[config.mk]
export PLATFORM = ihp-sg13g2
export DESIGN_NAME = uart_tx_mmio_flat
export DESIGN_NICKNAME = d
export VERILOG_FILES = /design/src/rtl/uart_tx_mmio_if.sv /design/src/rtl/uart_tx_mmio.sv /design/src/flat_wrapper.sv
export SDC_FILE = /design/constraint.sdc
export NUM_CORES = 1
export LEC_CHECK = 0
export ABC_CLOCK_PERIOD_IN_PS = 2100
export BUFFER_PORTS_ARGS = -buffer_cell sg13g2_buf_1
export CAP_MARGIN = 15
export CORE_UTILIZATION = 55
export DETAILED_ROUTE_END_ITERATION = 12
export PLACE_DENSITY = 0.79
export SLEW_MARGIN = 25
export SYNTH_ARGS = -nofsm -noshare
export SYNTH_HDL_FRONTEND = slang
export SYNTH_SLANG_ARGS = --single-unit
[constraint.sdc]
create_clock -name clk -period 2.1 [get_ports clk]
set_input_delay 0.525 -clock clk [delete_from_list [all_inputs] [get_ports clk]]
set_output_delay 0.525 -clock clk [all_outputs]
set_load 0.02 [all_outputs]
[src/rtl/uart_tx_mmio_if.sv]
// uart_tx_mmio_if: data-bus signals shared by the CPU and the memory-mapped UART transmitter
interface uart_tx_mmio_if;
    logic [31:0] addr;
    logic [31:0] write_data;
    logic [31:0] read_data;
    logic        memwrite;
    logic        memread;
    logic [3:0]  sign_mask;
    logic        hit;
    modport master (
        output addr, write_data, memwrite, memread, sign_mask,
        input  read_data, hit
    );
    modport slave (
        input  addr, write_data, memwrite, memread, sign_mask,
        output read_data, hit
    );
endinterface

[src/rtl/uart_tx_mmio.sv]
// uart_tx_mmio: memory-mapped 8N1 UART transmitter with a TX FIFO and a status register
module uart_tx_mmio #(
    parameter int          CLKS_PER_BIT = 104,
    parameter logic [31:0] BASE_ADDR    = 32'h0000_2000,
    parameter int          FIFO_DEPTH   = 8
) (
    input  logic           clk,
    input  logic           reset,
    uart_tx_mmio_if.slave  bus,
    output logic           tx
);
    localparam int AW = $clog2(FIFO_DEPTH);
    localparam int CW = $clog2(CLKS_PER_BIT);
    typedef enum logic [1:0] {IDLE, START, DATA, STOP} state_t;
    state_t        state;
    logic [CW-1:0] baud;
    logic [2:0]    bit_idx;
    logic [7:0]    shreg;
    logic [7:0]    mem [FIFO_DEPTH];
    logic [AW-1:0] head, tail;
    logic [AW:0]   count;
    logic          overflow, full, empty, baud_end, push_req, push, pop, ovf_clr;
    logic [31:0]   status;
    logic          unused_bits;
    always_comb begin
        bus.hit   = bus.addr[31:3] == BASE_ADDR[31:3];
        full      = count == (AW+1)'(FIFO_DEPTH);
        empty     = count == '0;
        baud_end  = baud == CW'(CLKS_PER_BIT - 1);
        push_req  = bus.hit & bus.memwrite & !bus.addr[2] & bus.sign_mask[0];
        ovf_clr   = bus.hit & bus.memwrite & bus.addr[2] & bus.sign_mask[0] & bus.write_data[3];
        pop       = !empty & (state == IDLE | (state == STOP & baud_end));
        // a full FIFO still accepts a byte when the head leaves on the same edge
        push      = push_req & (!full | pop);
        status    = 32'({count, overflow, empty, full, state != IDLE});
        bus.read_data = (bus.hit & bus.memread & bus.addr[2]) ? status : '0;
    end
    assign unused_bits = ^{bus.addr[1:0], bus.write_data[31:8], bus.sign_mask[3:1]};
    always_ff @(posedge clk) begin
        if (push) mem[tail] <= bus.write_data[7:0];
        if (reset) begin
            head     <= '0;
            tail     <= '0;
            count    <= '0;
            overflow <= 1'b0;
        end else begin
            if (push) tail <= tail + 1'b1;
            if (pop) head <= head + 1'b1;
            count    <= count + (AW+1)'(push) - (AW+1)'(pop);
            overflow <= (push_req & full & !pop) | (overflow & !ovf_clr);
        end
    end
    always_ff @(posedge clk) begin
        if (reset) begin
            state   <= IDLE;
            tx      <= 1'b1;
            baud    <= '0;
            bit_idx <= '0;
            shreg   <= '0;
        end else begin
            baud <= (state == IDLE || baud_end) ? '0 : baud + 1'b1;
            case (state)
                IDLE: if (pop) begin
                    shreg <= mem[head];
                    tx    <= 1'b0;
                    state <= START;
                end
                START: if (baud_end) begin
                    tx      <= shreg[0];
                    shreg   <= shreg >> 1;
                    bit_idx <= '0;
                    state   <= DATA;
                end
                DATA: if (baud_end) begin
                    if (bit_idx == 3'd7) begin
                        tx    <= 1'b1;
                        state <= STOP;
                    end else begin
                        tx      <= shreg[0];
                        shreg   <= shreg >> 1;
                        bit_idx <= bit_idx + 1'b1;
                    end
                end
                STOP: if (baud_end) begin
                    if (pop) begin
                        shreg <= mem[head];
                        tx    <= 1'b0;
                        state <= START;
                    end else begin
                        state <= IDLE;
                    end
                end
                default: state <= IDLE;
            endcase
        end
    end
endmodule
[src/flat_wrapper.sv]
// flat-port wrapper written by rule: the top's interface ports become plain ports
module uart_tx_mmio_flat 
#(
    parameter int          CLKS_PER_BIT = 104,
    parameter logic [31:0] BASE_ADDR    = 32'h0000_2000,
    parameter int          FIFO_DEPTH   = 8
)
  (clk, reset, tx, bus_addr, bus_write_data, bus_memwrite, bus_memread, bus_sign_mask, bus_read_data, bus_hit);
  uart_tx_mmio_if bus_i ();
  input  logic clk;
  input  logic reset;
  output logic tx;
  input wire logic [$bits(bus_i.addr)-1:0] bus_addr;
  input wire logic [$bits(bus_i.write_data)-1:0] bus_write_data;
  input wire logic [$bits(bus_i.memwrite)-1:0] bus_memwrite;
  input wire logic [$bits(bus_i.memread)-1:0] bus_memread;
  input wire logic [$bits(bus_i.sign_mask)-1:0] bus_sign_mask;
  output wire logic [$bits(bus_i.read_data)-1:0] bus_read_data;
  output wire logic [$bits(bus_i.hit)-1:0] bus_hit;
  assign bus_i.addr = bus_addr;
  assign bus_i.write_data = bus_write_data;
  assign bus_i.memwrite = bus_memwrite;
  assign bus_i.memread = bus_memread;
  assign bus_i.sign_mask = bus_sign_mask;
  assign bus_read_data = bus_i.read_data;
  assign bus_hit = bus_i.hit;
  uart_tx_mmio #(.CLKS_PER_BIT(CLKS_PER_BIT), .BASE_ADDR(BASE_ADDR), .FIFO_DEPTH(FIFO_DEPTH)) u_core (.clk(clk), .reset(reset), .bus(bus_i), .tx(tx));
endmodule
* After elaboration in Yosys (flattened, before gate mapping)
Memory sizes are Yosys's and may differ from the RTL's. A register that Yosys moved wholly into a read port is not among the register bits.
Index checks and enable logic that the tools add are counted.
** Cells by class
- $add $sub $neg :: 6
- Equality and inequality tests :: 13
- Muxes and demuxes :: 28
- Bitwise operators :: 17
- Reduce and logical (&&, ||, !) cells :: 15
** Operator list (count)
- $mux W8 :: 6
- $pmux W8 S4 :: 1
- $eq A29 B11 Y1 const B :: 1
- $mux W3 :: 5
- $and A1 B1 Y1 :: 14
- $mux W2 :: 5
- $ne A2 B1 Y1 const B :: 5
- $add A3 B1 Y3 const B :: 3
- $mux W1 :: 8
- $pmux W2 S4 :: 1
- $reduce_and A4 Y1 :: 2
- $add A7 B1 Y7 const B :: 1
- $eq A7 B7 Y1 const B :: 1
- $pmux W3 S2 :: 1
- $logic_not A1 Y1 :: 5
- $reduce_and A5 Y1 :: 1
- $add A4 B1 Y4 :: 1
- $eq A2 B2 Y1 const B :: 2
- $eq A4 B4 Y1 const B :: 1
- $logic_not A4 Y1 :: 1
- $pmux W1 S4 :: 1
- $reduce_bool A2 Y1 :: 2
- $sub A4 B1 Y4 :: 1
- $eq A3 B3 Y1 const B :: 1
- 7 further kinds :: 9
** Word-level totals
- Register bits :: 32
- RAM bits :: 64
- Input bits :: 72
- Output and inout port bits :: 34
- Logic and storage cells :: 89
- Memories kept :: 1
** Memory list
- u_core.mem :: depth 8, width 8, read ports 1, clocked after memory_dff 1, wr ports 1, line uart_tx_mmio.sv:19 : logic [7:0] mem [FIFO_DEPTH];

* Longest topological paths before layout
Gate-level depths: netlist (run 1).
- Word-level depth :: 8
- Mapped depth :: 9
- Depth with buffers taken out :: 5

* Worst setup path before layout (run 1)
No wires, ideal clock.
- Path type :: input to output
- Start :: in bus_addr[21]
- End :: out bus_read_data[3]
- Arrival time :: 1381 ps
- Data required time :: 1575 ps
- Slack :: 194 ps
- Stages :: 6
- Path buffers :: 1
- Cell sequence :: or4_1 > nor4_2 > nand4_1 > buf_1 > nor2_1 > and2_1
** On the way
- Word-level cells in the longest chain between the ends :: 4
** Ends and longest elaborated chain
- start, declared :: line flat_wrapper.sv:13 : input wire logic [$bits(bus_i.addr)-1:0] bus_addr;
- $eq A29 B11 Y1 :: line uart_tx_mmio.sv:26 : bus.hit = bus.addr[31:3] == BASE_ADDR[31:3];
- $and A1 B1 Y1 (2 in a row) :: line uart_tx_mmio.sv:36 : bus.read_data = (bus.hit & bus.memread & bus.addr[2]) ? status : '0;
- $mux W8 :: line uart_tx_mmio.sv:36
- end, declared :: line flat_wrapper.sv:18 : output wire logic [$bits(bus_i.read_data)-1:0] bus_read_data;
No other way between the ends.

* Worst setup path after layout (run 1)
- Start :: in bus_addr[18]
- End :: out bus_read_data[0]
Same word-level chain as after synthesis.

==> results of run 1 <==
## state kept, by name, summed over array words and instances (netlist names), named ones only
name and flops:
u_core.baud 7, u_core.bit_idx 3, u_core.count 4, u_core.head 3
u_core.mem 64, u_core.overflow 1, u_core.shreg 8, u_core.state 2
u_core.tail 3, u_core.tx 1
## synth_stat cells, drive strengths merged
cell / count
dfrbpq: 99
mux2: 90
buf: 72
nor2: 27
and2: 16
mux4: 16
nand2: 15
nand4: 15
nor3: 15
nor4: 15
nand3: 11
o21ai: 10
a21oi: 9
nand2b: 6
nor2b: 6
inv: 5
xnor2: 5
a221oi: 4
and3: 4
and4: 4
or2: 4
or4: 4
xor2: 4
a22oi: 2
nand3b: 2
a21o: 1
or3: 1
tiehi: 1
tielo: 1
## power by group
| group | switching [mW] | internal [mW] |
|---|---|---|
| sequential | 0.0574 | 2.66 |
| combinational | 0.361 | 0.291 |
| clock | 0.468 | 0.593 |
| total | 0.887 | 3.54 |
## layer usage
metal   up-vias  wire length, µm  GRT usage
Metal1     1931                -          -
Metal3       93             6220      0.108
Metal2     1662             9400      0.218
Metal5        -               16          0
Metal4        2              330   0.000321
## worst reg2reg max path: cells and delay by family, from the launching register on
| family | cells | stage delay (ns) |
|---|---|---|
| buffers and inverters | 2 | 0.34 |
| flip-flops | 1 | 0.20 |
| multiplexers | 1 | 0.17 |
| AND/OR/NAND/NOR | 4 | 0.75 |
## logic make-up (layout without fill, tap and decap cells)
family | count (synthesis) | in the layout | share of synthesized area
AND/OR/NAND/NOR | 145 | 145 | 0.149
multiplexers | 106 | 106 | 0.230
flip-flops | 99 | 99 | 0.496
buffers and inverters | 77 | 127 | 0.0830
AO/OA/AOI/OAI | 26 | 26 | 0.0271
XOR/XNOR | 9 | 9 | 0.0134
other | 2 | 123 | 0.00149
## how the worst min path moves through the flow
| stage | end | slack [ns] | cells past startpoint |
|---|---|---|---|
| after floorplan | u_core.overflow | 0.28 | 2 |
| after global placement | u_core.overflow | 0.30 | 2 |
| after detailed placement | u_core.mem[1][2] | 0.31 | 1 |
| after CTS | u_core.mem[7][5] | 0.32 | 1 |
| after global routing | u_core.mem[5][4] | 0.33 | 1 |
| final | u_core.overflow | 0.32 | 2 |
## final cells by class
cell class                      instances  area, µm²
Clock inverter                         13       70.8
Sequential cell                        99       4850
Tie cell                              123        893
Multi-Input combinational cell        286       4110
Timing Repair Buffer                   92        688
Inverter                                5       27.2
Clock buffer                           17        392
Fill cell                             808       6060
## through the flow
| step | std cells | cell area (µm²) |
|---|---|---|
| after floorplan | 585 | 10600 |
| after global placement | 604 | 10500 |
| after detailed placement | 604 | 10500 |
| after CTS | 634 | 11000 |
| after global routing | 635 | 11000 |
| final | 635 | 11000 |
## timing repair
item | 4_1_cts | 5_1_grt
gates resized for setup | 0 | 5
setup buffers | 0 | 1
hold buffers | 0 | 0
setup endpoints to repair | 0 | 8
==> flow_metrics.tcl, run 1 <==
set metrics [dict create \
    outcome "finished, violations left" \
    violations "fanout limit" \
    ys_seq_area_frac 0.496 \
    final_layout_size_suffix_gt1_frac 0.0646 \
    wirelength_mm 16.0 \
    setup.worst_path.end "bus_read_data[0]" \
    crit_required_ns 1.57 \
    syn_to_final_growth_pct 12.9 \
    fin_ws_ns 0.0492 \
    ff2ff_setup_slack_ns 0.52 \
    netlist.area_leader.share 0.496 \
    synth_area_um2 9770 \
    pre_cts_slack_ns 0.0147 \
    start_kind "input pin" \
    fanout_violations 1 \
    cts_sinks 99 \
    fin_crit_sh 0.977 \
    clk_latency_ns 0.34 \
    netlist_instances 464 \
    vias 3688 \
    cpLargestDelayFamily "simple AND/OR/NAND/NOR gates" \
    hold_viol 0 \
    hpwl_mm 12.2 \
    timing.fmax_mhz 488 \
    post-route-min-period_ns 2.05 \
    grt_max_degree 17 \
    clock-skew-final_ns 0.00481 \
    grt.overflow.total 0 \
    yosys.cell_types.count 36 \
    cp_num_buf_inv 3 \
    power.static_leakage_nw 434 \
    die_area_um2 28300 \
    rr_worst_depth 7 \
    grt_use_total 0.0785 \
    finalSetupTns_ns 0 \
    grt_pass1_wl_mm 25.3 \
    setup-violations-final 0 \
    grt_antenna_before_repair 0 \
    critPathSlowestCell "and4_2" \
    power_density_nw_per_um2 401 \
    worstPathMaxFanout 5 \
    drt_iter0_markers 269 \
    path_class "input pin to output pin" \
    final_cell_mix "99 x dfrbpq_1, 99 x tiehi, 90 x mux2_1, 81 x buf_1, 26 x nor2_1" \
    grt_pass1_vias 3790 \
    slew_headroom 0.818 \
    ios 106 \
    clock_path_buffers 2 \
    cts.clk_slew.worst_paths_ns 0.04 \
    yosys.area.top_type "dfrbpq_1" \
    antennaDiodeCount 0 \
    cts_tree "done" \
    crit_start "bus_addr[18]" \
    synth_area_leaders "dfrbpq_1 50%, mux2_1 17%, mux4_1 6.2%" \
    die_w_um 168 \
    core.rowCount 34 \
    fin_total_pwr_mw 4.43 \
    path_depth 7 \
    root_buffer "buf_4" \
    hold_start "u_core.overflow" \
    start_util 0.572 \
    drv_slew 0 \
    yosys_warnings 1 \
    hp-class "flop to flop" \
    core-area_um2 17100 \
    nWellTaps 0 \
    endpoint_kind "output pin" \
    wl_per_cell_um 25.1 \
    ys_seq_elements 99 \
    r2r-end "u_core.mem[2][5]" \
    avgSynthCellArea_um2 21.1 \
    peakVddDrop_v 0.00812 \
    crit_chain "buf_1 -> nor4_1 -> and4_2 -> nand4_1 -> buf_1 -> nor3_1 -> buf_1" \
    slowest_delay_ns 0.24 \
    first_pass_iters 4 \
    nets 696 \
    cts_buffers 17 \
    drcViolationCount 0 \
    place_congestion 0.518 \
    r2r-start "u_core.count[2]" \
    finalCoreUtilization 0.646 \
    die_h_um 168 \
    port_buffers 52 \
    viasPerCell 5.81 \
    cpMostUsedCell "buf_1" \
    cap_violations 0 \
    timing.hold.ws_ns 0.318 \
    ant_nets 0 \
    tightest_slew_ns 0.455 \
    arrival_ns 1.53 \
    htreeDepth 4 \
]
(Power assumes the default switching activity.)
==> run 2, diff against run 1 <==
RECOVER_POWER = 50   (was not set)
==> flow_metrics.tcl, run 2 (same netlist as run 1, synthesis figures left out) <==
set metrics [dict create \
    root_buffer "buf_4" \
    timing.fmax_mhz 490 \
    critPathSlowestCell "or4_1" \
    drt_iter0_markers 274 \
    die_w_um 168 \
    clock-skew-final_ns 0.00473 \
    grt_antenna_before_repair 0 \
    cts_buffers 17 \
    first_pass_iters 4 \
    reg_top3 "u_core.mem: 64 flops, u_core.shreg: 8 flops, u_core.baud: 7 flops" \
    slowest_delay_ns 0.20 \
    grt_pass1_vias 3790 \
    fin_ws_ns 0.0599 \
    wirelength_mm 16.0 \
    endpoint_kind "output pin" \
    fin_crit_sh 0.971 \
    crit_required_ns 1.57 \
    die_area_um2 28300 \
    fin_total_pwr_mw 4.42 \
    tightest_slew_ns 0.698 \
    cts_sinks 99 \
    final_cells 635 \
    start_kind "input pin" \
    largest_register_ffs 64 \
    place_congestion 0.518 \
    final_cell_mix "99 x dfrbpq_1, 99 x tiehi, 90 x mux2_1, 85 x buf_1, 26 x nor2_1" \
    die_h_um 168 \
    hold_start "u_core.overflow" \
    cts_tree "done" \
    drv_slew 0 \
    arrival_ns 1.52 \
    cap_violations 0 \
    path_class "input pin to output pin" \
    r2r-start "u_core.count[2]" \
    grt_pass1_wl_mm 25.3 \
    wl_per_cell_um 25.2 \
    violations "fanout limit" \
    core-area_um2 17100 \
    crit_start "bus_addr[21]" \
    grt_use_total 0.0785 \
    power_density_nw_per_um2 402 \
    grt.overflow.total 0 \
    cts.clk_slew.worst_paths_ns 0.04 \
    core.rowCount 34 \
    viasPerCell 5.77 \
    crit_chain "buf_1 -> or4_1 -> nor4_1 -> nand4_1 -> buf_1 -> nor3_1 -> buf_1" \
    start_util 0.572 \
    final_layout_size_suffix_gt1_frac 0.0551 \
    power.static_leakage_nw 435 \
    post-route-min-period_ns 2.04 \
    outcome "finished, violations left" \
    regMostFlops "u_core.mem" \
    setup-violations-final 0 \
    slew_headroom 0.722 \
    nets 696 \
    syn_to_final_growth_pct 12.6 \
    peakVddDrop_v 0.00808 \
    ios 106 \
    cpMostUsedCell "buf_1" \
    drcViolationCount 0 \
    antennaDiodeCount 0 \
    pre_cts_slack_ns 0.0147 \
    clock_path_buffers 2 \
    hpwl_mm 12.2 \
    worstPathMaxFanout 5 \
    nWellTaps 0 \
    port_buffers 52 \
    vias 3666 \
    grt_max_degree 17 \
    hold_viol 0 \
    ant_nets 0 \
    fanout_violations 1 \
    clk_latency_ns 0.34 \
    htreeDepth 4 \
    hp-class "flop to flop" \
    place_inst 604 \
]
[run 2: cell count changes in the layout (fill, tap and decap cells not counted)]
| cell | delta |
|---|---|
| nor3_2 | -1 |
| buf_2 | -4 |
| nor4_1 | +1 |
| nor3_1 | +1 |
| buf_1 | +4 |
| nor4_2 | -1 |
[run 2: path summary, 6_finish.rpt]
kind,slack [ns],endpoint,depth (start not counted)
max,0.06,bus_read_data[0],7
min,0.32,u_core.overflow,2
max reg2reg,0.26,u_core.mem[1][5],7
min reg2reg,0.32,u_core.overflow,2
[run 2: final cells by class]
class / instances / area, µm²
fillers: 813 / 6080
flip-flops and latches: 99 / 4850
tie cells: 123 / 893
repair buffers: 92 / 680
clock inverters: 13 / 70.8
multi-input cells: 286 / 4090
inverters: 5 / 27.2
clock buffers: 17 / 392
[run 2: stage by stage]
stage	setup TNS, ns	utilization	cell area, µm²	hold slack (ns)
final	0	0.644	11000	0.318
after global placement	0	0.617	10500	0.301
after global routing	-0.116	0.644	11000	0.331
after floorplan	0	-	10600	0.284
after detailed placement	0	0.617	10500	0.310
after CTS	0	0.644	11000	0.322
[run 2: timing repair]
action / in CTS / in global routing
setup buffers: 0 / 1
resized for setup: 0 / 5
hold buffers: 0 / 0
endpoints found under the setup margin: 0 / 8
[run 2: per-layer routing]
layer | wire length (µm) | track usage
Metal5 | 21 | 0
Metal2 | 9320 | 0.218
Metal4 | 377 | 0.000321
Metal3 | 6260 | 0.108
[run 2: worst max-delay path: cells and delay by family]
kind          cells  cell delay (ns)
simple gates      4             0.65
buf+inv           3             0.34
[run 2: where the power goes]
part	switching (mW)	internal, mW
clock	0.468	0.593
combinational	0.356	0.291
sequential	0.0560	2.66
total	0.881	3.54
==> run 3, diff against run 2 <==
--- a/config.mk
+++ b/config.mk
@@ -10,3 +10,5 @@
 export CAP_MARGIN = 15
+export CORE_ASPECT_RATIO = 0.7
 export CORE_UTILIZATION = 55
+export CTS_CLUSTER_SIZE = 6
 export DETAILED_ROUTE_END_ITERATION = 12
==> constraint.sdc (replaced) <==
create_clock -name clk -period 2.1 [get_ports clk]
set_input_delay 0.42 -clock clk [delete_from_list [all_inputs] [get_ports clk]]
set_output_delay 0.42 -clock clk [all_outputs]
set_load 0.02 [all_outputs]
==> flow_metrics.tcl, run 3 (same netlist as run 1, synthesis figures left out) <==
set metrics [dict create \
    endpoint_kind "output pin" \
    post-route-min-period_ns 1.90 \
    nWellTaps 0 \
    rsz0062_at_grt "no" \
    ant_nets 0 \
    hpwl_mm 11.9 \
    cpMostUsedCell "buf_1" \
    rr_worst_depth 7 \
    drt_iter0_markers 193 \
    ios 106 \
    power_density_nw_per_um2 450 \
    grt.overflow.total 0 \
    clk_latency_ns 0.30 \
    nets 692 \
    peakVddDrop_v 0.00481 \
    start_util 0.561 \
    clock-skew-final_ns 0.00900 \
    cp_num_buf_inv 2 \
    crit_chain "buf_1 -> or4_1 -> nor4_2 -> nand4_1 -> nor2_1 -> and2_1 -> buf_1" \
    reg_top3 "u_core.mem: 64 flops, u_core.shreg: 8 flops, u_core.baud: 7 flops" \
    clock_path_buffers 2 \
    finalSetupTns_ns 0 \
    crit_required_ns 1.68 \
    fin_total_pwr_mw 5.09 \
    viasPerCell 5.57 \
    tightest_slew_ns 0.596 \
    port_buffers 52 \
    setup-violations-final 0 \
    wirelength_mm 15.7 \
    arrival_ns 1.48 \
    first_pass_iters 4 \
    path_depth 7 \
    htreeDepth 4 \
    start_kind "input pin" \
    grt_pass1_vias 3901 \
    root_buffer "buf_8" \
    syn_to_final_growth_pct 15.8 \
    place_congestion 0.597 \
    die_h_um 147 \
    slowest_delay_ns 0.21 \
    largest_register_ffs 64 \
    postCtsSetupBuffers 0 \
    regMostFlops "u_core.mem" \
    drv_slew 0 \
    fillers 821 \
    grt_use_total 0.0778 \
    cts_buffers 17 \
    core-area_um2 17400 \
    critPathSlowestCell "or4_1" \
    cts-hold-fix-buffers 0 \
    cts.clk_slew.worst_paths_ns 0.03 \
    fin_crit_sh 0.903 \
    cpLargestDelayFamily "simple AND/OR/NAND/NOR gates" \
    cts_resized 0 \
    die_area_um2 28500 \
    grt_antenna_before_repair 0 \
    hold_path_depth 2 \
    die_w_um 194 \
    final_cell_mix "99 x dfrbpq_1, 99 x tiehi, 90 x mux2_1, 83 x buf_1, 27 x nor2_1" \
    antennaDiodeCount 0 \
    fanout_violations 1 \
    grt_max_degree 17 \
    slew_headroom 0.762 \
    timing.fmax_mhz 527 \
    outcome "finished, violations left" \
    final_layout_size_suffix_gt1_frac 0.0475 \
    power.static_leakage_nw 446 \
    cts_sinks 99 \
    cts_tree "done" \
    path_class "input pin to output pin" \
    wl_per_cell_um 24.9 \
    worstPathMaxFanout 4 \
    hp-class "flop to flop" \
    hold_viol 0 \
    core.rowCount 29 \
    vias 3512 \
    grt_pass1_wl_mm 25.5 \
    drcViolationCount 0 \
    cap_violations 0 \
    violations "fanout limit" \
]
run 3: cell types whose count changed in the layout (fill, tap and decap cells not counted), sizes merged:
cell | previous run | this run
buf | 109 | 105
run 3: path summary, 6_finish.rpt:
| kind | start | end | slack, ns |
|---|---|---|---|
| max | bus_addr[29] | bus_read_data[4] | 0.20 |
| min | u_core.overflow | u_core.overflow | 0.31 |
| max reg2reg | u_core.count[1] | u_core.mem[1][4] | 0.25 |
| min reg2reg | u_core.overflow | u_core.overflow | 0.31 |
run 3: metal layers:
layer | share of wire | global-route usage | vias up | wire [µm]
Metal3 | 0.48 | 0.137 | 28 | 7620
Metal1 | - | - | 1925 | -
Metal4 | 0.0092 | 0 | 0 | 145
Metal2 | 0.51 | 0.177 | 1559 | 7970
Metal5 | 0 | 0 | - | 0
run 3: final cells by class:
class                      instances  area (µm²)  share of cell area
clock buffer                      17         749              0.0662
multi-input combinational        286        4080               0.360
sequential                        99        4850               0.429
tie                              123         893              0.0789
inverter                           5        27.2             0.00241
clock inverter                    13        70.8             0.00625
timing repair buffer              88         648              0.0572
run 3: through the flow:
stage                     setup WS [ns]  hold slack [ns]  utilization  cells  instance area, µm²
after detailed placement          0.169            0.309        0.604    601               10500
after global routing             0.0381            0.327        0.650    631               11300
after floorplan                   0.404            0.284            -    585               10600
after CTS                         0.166            0.316        0.651    631               11300
after global placement            0.236            0.300        0.604    601               10500
final                             0.204            0.310        0.650    631               11300
run 3: worst reg2reg max path: stages, from the launching register on:
cell and delay (ns):
dfrbpq_1 0.22, buf_1 0.13, nor3_2 0.14, nand2_1 0.14
nor3_1 0.51, nor4_2 0.14, buf_1 0.25, mux2_1 0.20
run 3: where the power goes:
group          switching (mW)  internal [mW]
Combinational           0.356          0.288
Sequential             0.0587           2.66
Clock                   0.567           1.16
Total                   0.982           4.11
